===== src/rtl/seg_rx_decoder.sv =====
// seg_rx_decoder: 7-segment receiver with synchronizer, stability filter and BCD decode.
// Define SEG_RX_SEQ_CHECK_EN to enable the counting-sequence check on seq_err.
module seg_rx_decoder #(
  parameter int STABLE_CYCLES = 16,
  parameter bit SEG_ACTIVE_HIGH = 1
) (
  input  logic       clk,
  input  logic       rst,
  input  logic       segA,
  input  logic       segB,
  input  logic       segC,
  input  logic       segD,
  input  logic       segE,
  input  logic       segF,
  input  logic       segG,
  input  logic       segDP,
  output logic [3:0] BCD,
  output logic       dp,
  output logic       valid,
  output logic       blank,
  output logic       err,
  output logic       strobe,
  output logic       seq_err
);
  typedef enum logic {ACQUIRE, LOCKED} state_t;
  localparam logic [7:0] UNLIT = SEG_ACTIVE_HIGH ? 8'h00 : 8'hFF;
  logic [7:0] sync1, sync2, p, cand;
  logic [15:0] cnt;
  state_t state, state_nx;
  logic same, accept, is_digit;
  logic [3:0] digit;
  // raw pins are synchronized before normalization so reset loads the unlit level
  assign p = sync2 ^ UNLIT;
  assign same = p == cand;
  always_comb begin
    accept = state == ACQUIRE && same && cnt == 16'(STABLE_CYCLES - 2);
    state_nx = !same ? ACQUIRE : (accept ? LOCKED : state);
  end
  always_comb begin
    is_digit = 1'b1;
    digit = 4'd0;
    case (p[6:0])
      7'h3F: digit = 4'd0;
      7'h06: digit = 4'd1;
      7'h5B: digit = 4'd2;
      7'h4F: digit = 4'd3;
      7'h66: digit = 4'd4;
      7'h6D: digit = 4'd5;
      7'h7D: digit = 4'd6;
      7'h07: digit = 4'd7;
      7'h7F: digit = 4'd8;
      7'h6F: digit = 4'd9;
      default: is_digit = 1'b0;
    endcase
  end
  always_ff @(posedge clk or negedge rst)
    if (!rst) begin
      sync1 <= UNLIT;
      sync2 <= UNLIT;
      cand <= 8'h00;
      cnt <= 16'd0;
      state <= ACQUIRE;
      BCD <= 4'd0;
      dp <= 1'b0;
      valid <= 1'b0;
      blank <= 1'b0;
      err <= 1'b0;
      strobe <= 1'b0;
    end else begin
      sync1 <= {segDP, segG, segF, segE, segD, segC, segB, segA};
      sync2 <= sync1;
      cand <= p;
      cnt <= !same ? 16'd0 : (cnt == 16'(STABLE_CYCLES) ? cnt : cnt + 16'd1);
      state <= state_nx;
      strobe <= accept && is_digit && (!valid || digit != BCD);
      if (accept) begin
        dp <= p[7];
        valid <= is_digit;
        blank <= p[6:0] == 7'h00;
        err <= !is_digit && p[6:0] != 7'h00;
        if (is_digit) BCD <= digit;
      end
    end
`ifdef SEG_RX_SEQ_CHECK_EN
  logic [3:0] bcd_next;
  assign bcd_next = BCD == 4'd9 ? 4'd0 : BCD + 4'd1;
  always_ff @(posedge clk or negedge rst)
    if (!rst) seq_err <= 1'b0;
    else seq_err <= accept && is_digit && valid && digit != BCD && digit != bcd_next;
`else
  assign seq_err = 1'b0;
`endif
endmodule

===== config.mk =====
export PLATFORM = ihp-sg13g2
export DESIGN_NAME = seg_rx_decoder
export DESIGN_NICKNAME = d
export VERILOG_FILES = /design/src/rtl/seg_rx_decoder.sv
export SDC_FILE = /design/constraint.sdc
export NUM_CORES = 1
export LEC_CHECK = 0
export BUFFER_PORTS_ARGS = -buffer_cell sg13g2_buf_2
export CAP_MARGIN = 20
export CORE_AREA = 18 18 109 112
export CTS_CLUSTER_DIAMETER = 80
export CTS_CLUSTER_SIZE = 5
export DETAILED_ROUTE_END_ITERATION = 10
export DIE_AREA = 0 0 127 130
export PLACE_DENSITY = 0.73
export SYNTH_ARGS = -nofsm -noshare
export SYNTH_HDL_FRONTEND = slang
export SYNTH_SLANG_ARGS = --single-unit

===== constraint.sdc =====
create_clock -name clk -period 1.5 [get_ports clk]
set_input_delay 0.225 -clock clk [delete_from_list [all_inputs] [get_ports clk]]
set_output_delay 0.225 -clock clk [all_outputs]
set_load 0.01 [all_outputs]

==> flow_summary_export.csv, run 1 <==
group,metric,value,unit
critical_path,cpMaxStageDelayCell,"nand4_1",
placed_design,place.gp.congestion,0.465,
sta,slew_violations,0,
critical_path,critPathMaxFanout,6,
min_path,min_path_type,"input port to flop",
route,via_per_inst,5.90,
grt,use_metal4,0,%
sta,fmax,0.721,GHz
sta,hold_violations,0,
sta,setup_viol,0,
critical_path,r2r_end,"cnt[15]",
critical_path,worst-r2r-cell-count,6,
floorplan,placementRows,24,
route,routedWlPerCell,20.5,microns
route,antenna_left,0,
final_layout,drive_gt1_share,13.1,%
sta,setup_tns,0,ns
floorplan,start_util,48.6,%
final_layout,layout_common_cells,"dfrbpq_1, nor2_1, buf_2",
critical_path,path_cells,"and4_2, nand4_1, nor2_2, nand4_1, xor2_1, nor2_1",
sta,worst_slew_pin_slew,0.277,ns
cts,clockBufferDepth,2,
grt,grt_max_degree,9,
grt,gr-usage-all-layers,4.50,%
final_layout,nets,243,
critical_path,slowest_delay,0.28,ns
critical_path,ff2ff_setup_slack,0.11,ns
min_path,whs_endpoint,"sync1[3]",
floorplan,die_h,130,microns
critical_path,cp-end-kind,"flop",
floorplan,die_x,127,microns
cts,cts.repair.resized,0,
cts,postCtsHoldBufs,0,
cts,cts_setup_buffers,0,
final_layout,diodes,0,
sta,max_slew_margin,89.0,%
pwr,power.total,2.39,mW
cts,clk_latency,0.23,ns
synth,syn_inst,195,
cts,cts_buffers,9,
sta,layout_setup_ws,0.114,ns
cts,cts_tree,"done",
run_status,outcome,"finished clean",
route,firstDrtPassIters,4,
floorplan,pin_count,20,
synth,syn_nets,205,
sta,rsz0062_at_grt,"false",
cts,cts.sinks,50,
route,via_count,1398,
critical_path,crit_type,"flop to flop",
critical_path,crit_top_cell,"nand4_1",
critical_path,setup.worst_path.start_class,"flop",
critical_path,timing.rr.start,"cnt[0]",
final_layout,final_common_cell,"dfrbpq_1",
grt,metal3_usage,7.10,%
synth,synth_seq_cells,50,
critical_path,worstPathArrival,1.50,ns
placed_design,portBuffers,18,
pwr,powerDensity,553,mW/mm^2
route,drc_errors,0,
synth,ys_seq_area_share,61.2,%
synth,synth_cell_types,30,
floorplan,core-area,0.00823,sq mm
run,max-cap-violations,0,
route,routed_wl,4.87,mm
cts,root_buffer,"buf_4",
synth,synth_area,0.00400,sq mm
grt,use_metal2,11.3,%
grt,grt-busiest-layer,"Metal2",
min_path,holdPathStages,1,
sta,whs,0.0826,ns
sta,post-route-period-util,92.4,%
pwr,p_leak,265,nW
cts,cts-htree-levels,3,
synth,yosys_warnings,1,
route,first_iter_violations,78,
floorplan,die_area,0.0165,sq mm
final_layout,synthToLayoutAreaGrowth,8.07,%
pwr,max-vdd-ir-drop,0.00462,V
grt,grt_antenna_before_repair,0,
critical_path,required,1.61,ns
floorplan,taps,0,
placed_design,pre_cts_ws,0.157,ns
sta,finClkSkew,0.00464,ns
grt,grt_overflow_total,0,
placed_design,dp_hpwl,3.68,mm
min_path,min-delay-start,"segD",
grt,grt_pass1_vias,1489,
synth,syn_area_per_cell,20.5,sq um
final_layout,fin_util,52.5,%
sta,final.min_clock_period,1.39,ns
cts,clkTransAtPathRegs,0.05,ns
sta,drv_fanout,0,
grt,grt_pass1_wl,8.26,mm
==> cell type report <==
cell class	instances	area (sq um)
Inverter	9	49.0
Multi-Input combinational cell	126	1360
Clock inverter	6	32.7
Timing Repair Buffer	36	296
Fill cell	446	3910
Sequential cell	50	2450
Tie cell	1	7.26
Clock buffer	9	131
==> logic make-up after synthesis <==
kind of cell / Yosys count / share of synthesized area, %
muxes: 5 / 2.27
and+or+nand+nor: 81 / 18.6
other: 1 / 0.181
DFF: 50 / 61.2
buffers and inverters: 18 / 4.63
AOI/OAI and AO/OA: 13 / 3.27
xor gates and xnor gates: 27 / 9.80
==> worst max-delay path: cells and delay by family, from the launching register on <==
family / cells / cell delay, ns
simple gates: 5 / 0.90
xor+xnor: 1 / 0.13
flops: 1 / 0.24
==> power by group <==
part	internal, mW	switching, mW	total, mW
Sequential	1.81	0.0124	1.82
Combinational	0.0283	0.0383	0.0666
Clock	0.233	0.273	0.506
Total	2.07	0.324	2.39
==> how the worst max path moves through the flow <==
stage,from,to,slack [ns],cells past startpoint
global route,cnt[0],cnt[10],0.01,6
CTS,cnt[0],cnt[15],0.14,6
detailed placement,cnt[2],cnt[15],0.16,6
finish,cnt[0],cnt[15],0.11,6
floorplan,cnt[2],cnt[15],0.28,6
global placement,cnt[2],cnt[15],0.18,6
==> Yosys cell counts, drive strengths merged <==
| cell type | n | area share, % |
|---|---|---|
| dfrbpq | 50 | 61 |
| nor2 | 26 | 4.8 |
| xnor2 | 17 | 6.2 |
| nand4 | 11 | 3.0 |
| nand2 | 10 | 1.8 |
| xor2 | 10 | 3.6 |
| buf | 9 | 3.4 |
| inv | 9 | 1.2 |
| nand3 | 6 | 1.4 |
| nor3 | 6 | 1.4 |
| nor4 | 6 | 1.9 |
| o21ai | 6 | 1.4 |
| and2 | 5 | 1.1 |
| mux2 | 5 | 2.3 |
| a21oi | 4 | 0.91 |
| and4 | 3 | 1.1 |
| nor2b | 3 | 0.68 |
| a21o | 2 | 0.63 |
| a221oi | 1 | 0.36 |
| and3 | 1 | 0.32 |
| nand2b | 1 | 0.23 |
| nand3b | 1 | 0.32 |
| or2 | 1 | 0.23 |
| or4 | 1 | 0.36 |
| tielo | 1 | 0.18 |
==> stage by stage <==
stage | instance area [sq um] | cells
2_1_floorplan | 4000 | 195
3_3_place_gp | 4160 | 222
3_5_place_dp | 4160 | 222
4_1_cts | 4320 | 237
5_1_grt | 4320 | 237
6_report | 4320 | 237
==> per-layer routing <==
| metal | part of all wire [%] | vias to the layer above | wire length (microns) |
|---|---|---|---|
| Metal1 | - | 775 | - |
| Metal2 | 53 | 604 | 2580 |
| Metal3 | 45 | 19 | 2210 |
| Metal4 | 1.6 | 0 | 76 |
| Metal5 | 0 | - | 0 |
==> state kept, by name (all words and copies together) (netlist names) <==
signal  flops
dp          1
BCD         4
cnt        16
valid       1
err         1
sync1       8
blank       1
state       1
p           8
cand        8
strobe      1
(Power assumes the default switching activity.)
==> run 2, diff against run 1 <==
--- a/config.mk
+++ b/config.mk
@@ -13,6 +13,8 @@
 export DETAILED_ROUTE_END_ITERATION = 10
 export DIE_AREA = 0 0 127 130
 export PLACE_DENSITY = 0.73
+export RECOVER_POWER = 50
+export SLEW_MARGIN = 20
 export SYNTH_ARGS = -nofsm -noshare
 export SYNTH_HDL_FRONTEND = slang
 export SYNTH_SLANG_ARGS = --single-unit
==> flow_summary_export.csv, run 2 (synthesis results as in run 1) <==
group,metric,value,unit
sta,setup_tns,0,ns
cts,root_buffer,"buf_4",
critical_path,crit_top_cell,"nand4_1",
final_layout,largest_register_ff_count,16,
cts,cts_tree,"done",
route,antenna_left,0,
route,via_per_inst,5.90,
floorplan,pin_count,20,
cts,clk_latency,0.23,ns
grt,grt_overflow_total,0,
pwr,max-vdd-ir-drop,0.00462,V
critical_path,worstPathArrival,1.50,ns
critical_path,cpLargestDelayFamily,"simple AND/OR/NAND/NOR gates",
final_layout,post-route-cell-area,0.00432,sq mm
sta,hold_violations,0,
route,via_count,1399,
pwr,power.total,2.39,mW
cts,cts_setup_buffers,0,
floorplan,placementRows,24,
route,first_iter_violations,78,
cts,cts.repair.resized,0,
sta,setup_viol,0,
placed_design,place.gp.congestion,0.465,
placed_design,dp_hpwl,3.68,mm
sta,drv_fanout,0,
floorplan,taps,0,
critical_path,path_cells,"and4_2, nand4_1, nor2_2, nand4_1, xor2_1, nor2_1",
run,max-cap-violations,0,
critical_path,cp_num_buf_inv,0,
cts,postCtsHoldBufs,0,
route,drc_errors,0,
final_layout,drive_gt1_share,12.2,%
route,routed_wl,4.86,mm
final_layout,diodes,0,
sta,fmax,0.721,GHz
placed_design,placed_area,0.00416,sq mm
floorplan,start_util,48.6,%
critical_path,setup.worst_path.start_class,"flop",
grt,grt_antenna_before_repair,0,
sta,finClkSkew,0.00466,ns
grt,grt_pass1_vias,1489,
sta,final.min_clock_period,1.39,ns
pwr,powerDensity,553,mW/mm^2
grt,grt_pass1_wl,8.26,mm
route,routedWlPerCell,20.5,microns
critical_path,crit_type,"flop to flop",
grt,grt_max_degree,9,
critical_path,required,1.61,ns
sta,max_slew_margin,89.0,%
route,firstDrtPassIters,4,
floorplan,die_x,127,microns
final_layout,fin_util,52.5,%
sta,slew_violations,0,
min_path,min_path_type,"input port to flop",
floorplan,core-area,0.00823,sq mm
final_layout,top_register,"cnt",
pwr,p_leak,265,nW
placed_design,portBuffers,18,
floorplan,die_area,0.0165,sq mm
final_layout,layout_common_cells,"dfrbpq_1, nor2_1, buf_1",
grt,gr-usage-all-layers,4.50,%
cts,clkTransAtPathRegs,0.05,ns
critical_path,critPathMaxFanout,6,
floorplan,die_h,130,microns
cts,cts.sinks,50,
cts,cts-htree-levels,3,
final_layout,final_common_cell,"dfrbpq_1",
cts,clockBufferDepth,2,
final_layout,fill_cells,448,
final_layout,nets,243,
critical_path,cp-end-kind,"flop",
final_layout,synthToLayoutAreaGrowth,7.98,%
sta,worst_slew_pin_slew,0.277,ns
run_status,outcome,"finished clean",
sta,post-route-period-util,92.4,%
critical_path,slowest_delay,0.28,ns
sta,rsz0062_at_grt,"false",
cts,cts_buffers,9,
critical_path,cpMaxStageDelayCell,"nand4_1",
-- run 2: cell count changes in the layout (fill, tap and decap cells not counted) --
| cell | delta |
|---|---|
| buf_2 | -2 |
| buf_1 | +2 |
-- run 2: report_power, final --
group,switching (mW),internal [mW],total [mW]
logic,0.0383,0.0277,0.0660
clock network,0.273,0.233,0.506
registers,0.0124,1.81,1.82
-- run 2: path summary, 6_finish.rpt --
kind / start / endpoint / slack [ns] / depth (start not counted)
setup / recovery: cnt[0] / cnt[15] / 0.11 / 6
hold / removal: segD / sync1[3] / 0.08 / 1
min in group asynchronous: rst / sync1[1] / 0.21 / 1
hold reg to reg: sync1[5] / p[5] / 0.19 / 0
max in group asynchronous: rst / state / 0.80 / 3
setup reg to reg: cnt[0] / cnt[15] / 0.11 / 6
-- run 2: final cells by class --
| type | count | area (sq um) | area share, % |
|---|---|---|---|
| flip-flops and latches | 50 | 2450 | 56.7 |
| multi-input cells | 126 | 1360 | 31.5 |
| repair buffers | 36 | 292 | 6.76 |
| clock buffers | 9 | 131 | 3.02 |
| inverters | 9 | 49.0 | 1.13 |
| clock inverters | 6 | 32.7 | 0.756 |
| tie cells | 1 | 7.26 | 0.168 |
-- run 2: routing by layer --
| layer | up-vias | GRT usage (%) | wire length, microns |
|---|---|---|---|
| Metal3 | 19 | 7.10 | 2210 |
| Metal5 | - | 0 | 0 |
| Metal4 | 0 | 0 | 76 |
| Metal1 | 776 | - | - |
| Metal2 | 604 | 11.3 | 2580 |
-- run 2: through the flow --
stage               instances  setup slack, ns  hold slack, ns
floorplan                 195            0.276           0.184
global placement          222            0.177           0.184
detailed placement        222            0.157           0.184
CTS                       237            0.139          0.0715
global route              237           0.0126          0.0529
finish                    237            0.114          0.0826
==> run 3, diff against run 2 <==
--- a/config.mk
+++ b/config.mk
@@ -12,6 +12,7 @@
 export CTS_CLUSTER_SIZE = 5
 export DETAILED_ROUTE_END_ITERATION = 10
 export DIE_AREA = 0 0 127 130
+export MAX_ROUTING_LAYER = Metal4
 export PLACE_DENSITY = 0.73
 export RECOVER_POWER = 50
 export SLEW_MARGIN = 20
==> flow_summary_export.csv, run 3 (synthesis results as in run 1) <==
group,metric,value,unit
pwr,p_leak,265,nW
floorplan,core-area,0.00823,sq mm
floorplan,die_x,127,microns
placed_design,portBuffers,18,
floorplan,pin_count,20,
cts,cts_setup_buffers,0,
route,wl_metal2,2.63,mm
final_layout,post-route-cell-area,0.00432,sq mm
sta,post-route-period-util,91.6,%
grt,gr-usage-all-layers,6.23,%
sta,rsz0062_at_grt,"false",
cts,cts.repair.resized,0,
sta,layout_setup_ws,0.126,ns
sta,worst_slew_pin_slew,0.267,ns
cts,cts.sinks,50,
floorplan,die_area,0.0165,sq mm
route,drc_errors,0,
sta,final.min_clock_period,1.37,ns
critical_path,cpMaxStageDelayCell,"nand4_1",
pwr,powerDensity,554,mW/mm^2
run_status,outcome,"finished clean",
critical_path,cp_num_buf_inv,0,
critical_path,slowest_delay,0.27,ns
critical_path,setup.worst_path.start_class,"flop",
min_path,min_path_type,"input port to flop",
critical_path,required,1.61,ns
cts,cts-htree-levels,3,
floorplan,placementRows,24,
cts,cts_buffers,9,
critical_path,path_cells,"and4_2, nand4_1, nor2_2, nand4_1, xor2_1, nor2_1",
sta,finClkSkew,0.00498,ns
route,via_count,1393,
route,routedWlPerCell,20.5,microns
critical_path,crit_top_cell,"nand4_1",
cts,postCtsHoldBufs,0,
route,via_per_inst,5.88,
final_layout,diodes,0,
critical_path,worstPathArrival,1.49,ns
grt,grt_antenna_before_repair,0,
cts,root_buffer,"buf_4",
run,max-cap-violations,0,
route,first_iter_violations,70,
cts,clk_latency,0.23,ns
sta,slew_violations,0,
final_layout,drive_gt1_share,12.2,%
critical_path,critPathMaxFanout,6,
placed_design,place.gp.congestion,0.572,
final_layout,register_area,0.00245,sq mm
route,antenna_left,0,
critical_path,crit_type,"flop to flop",
critical_path,cp-end-kind,"flop",
final_layout,top_register,"cnt",
floorplan,start_util,48.6,%
route,routed_wl,4.87,mm
sta,whs,0.0811,ns
final_layout,layout_common_cells,"dfrbpq_1, nor2_1, buf_1",
cts,clockBufferDepth,2,
placed_design,pre_cts_ws,0.157,ns
sta,setup_tns,0,ns
placed_design,placed_area,0.00416,sq mm
pwr,max-vdd-ir-drop,0.00462,V
final_layout,fill_cells,448,
sta,drv_fanout,0,
sta,fmax,0.728,GHz
grt,metal3_usage,7.12,%
floorplan,die_h,130,microns
final_layout,multi_input_area,0.00136,sq mm
sta,hold_violations,0,
route,firstDrtPassIters,4,
final_layout,final_common_cell,"dfrbpq_1",
sta,setup_viol,0,
floorplan,taps,0,
grt,grt_overflow_total,0,
grt,grt_pass1_vias,1495,
grt,grt_pass1_wl,8.27,mm
sta,max_slew_margin,89.4,%
grt,grt-busiest-layer,"Metal2",
grt,use_metal4,0,%
grt,use_metal2,11.3,%
cts,cts_tree,"done",
placed_design,dp_hpwl,3.68,mm
route,wl_metal3,2.18,mm
route,route.metal4.wl,46,microns
final_layout,largest_register_ff_count,16,
final_layout,synthToLayoutAreaGrowth,7.98,%
critical_path,cpLargestDelayFamily,"simple AND/OR/NAND/NOR gates",
cts,clkTransAtPathRegs,0.05,ns
final_layout,nets,243,
grt,grt_max_degree,9,
-- run 3: cell counts in the layout (fill, tap and decap cells not counted) --
Identical to the previous run, type by type.
-- run 3: cell type report --
type                            count  area share (%)
Clock inverter                      6           0.756
Tie cell                            1           0.168
Multi-Input combinational cell    126            31.5
Clock buffer                        9            3.02
Timing Repair Buffer               36            6.76
Sequential cell                    50            56.7
Inverter                            9            1.13
-- run 3: where the power goes --
part           total (mW)  switching (mW)  internal, mW
Clock               0.507           0.274         0.233
Sequential           1.82          0.0124          1.81
Combinational      0.0659          0.0382        0.0277
Total                2.39           0.325          2.07
-- run 3: stage by stage --
stage                     total power, mW  util, %  cells
after global placement               1.91     50.6    222
after detailed placement             1.91     50.6    222
final                                2.39     52.5    237
after CTS                            2.41     52.5    237
after global routing                 2.47     52.5    237
after floorplan                      1.88        -    195
-- run 3: path summary, 6_finish.rpt --
check / start / to / slack [ns] / cells past startpoint
max: cnt[2] / cnt[15] / 0.13 / 6
min reg2reg: sync1[5] / p[5] / 0.19 / 0
max in group asynchronous: rst / cnt[6] / 0.80 / 3
min: segD / sync1[3] / 0.08 / 1
min in group asynchronous: rst / sync1[1] / 0.21 / 1
max reg2reg: cnt[2] / cnt[15] / 0.13 / 6
-- run 3: per-layer routing --
layer	up-vias	part of all wire, %
Metal5	-	0
Metal4	0	0.95
Metal3	15	45
Metal2	603	54
Metal1	775	-
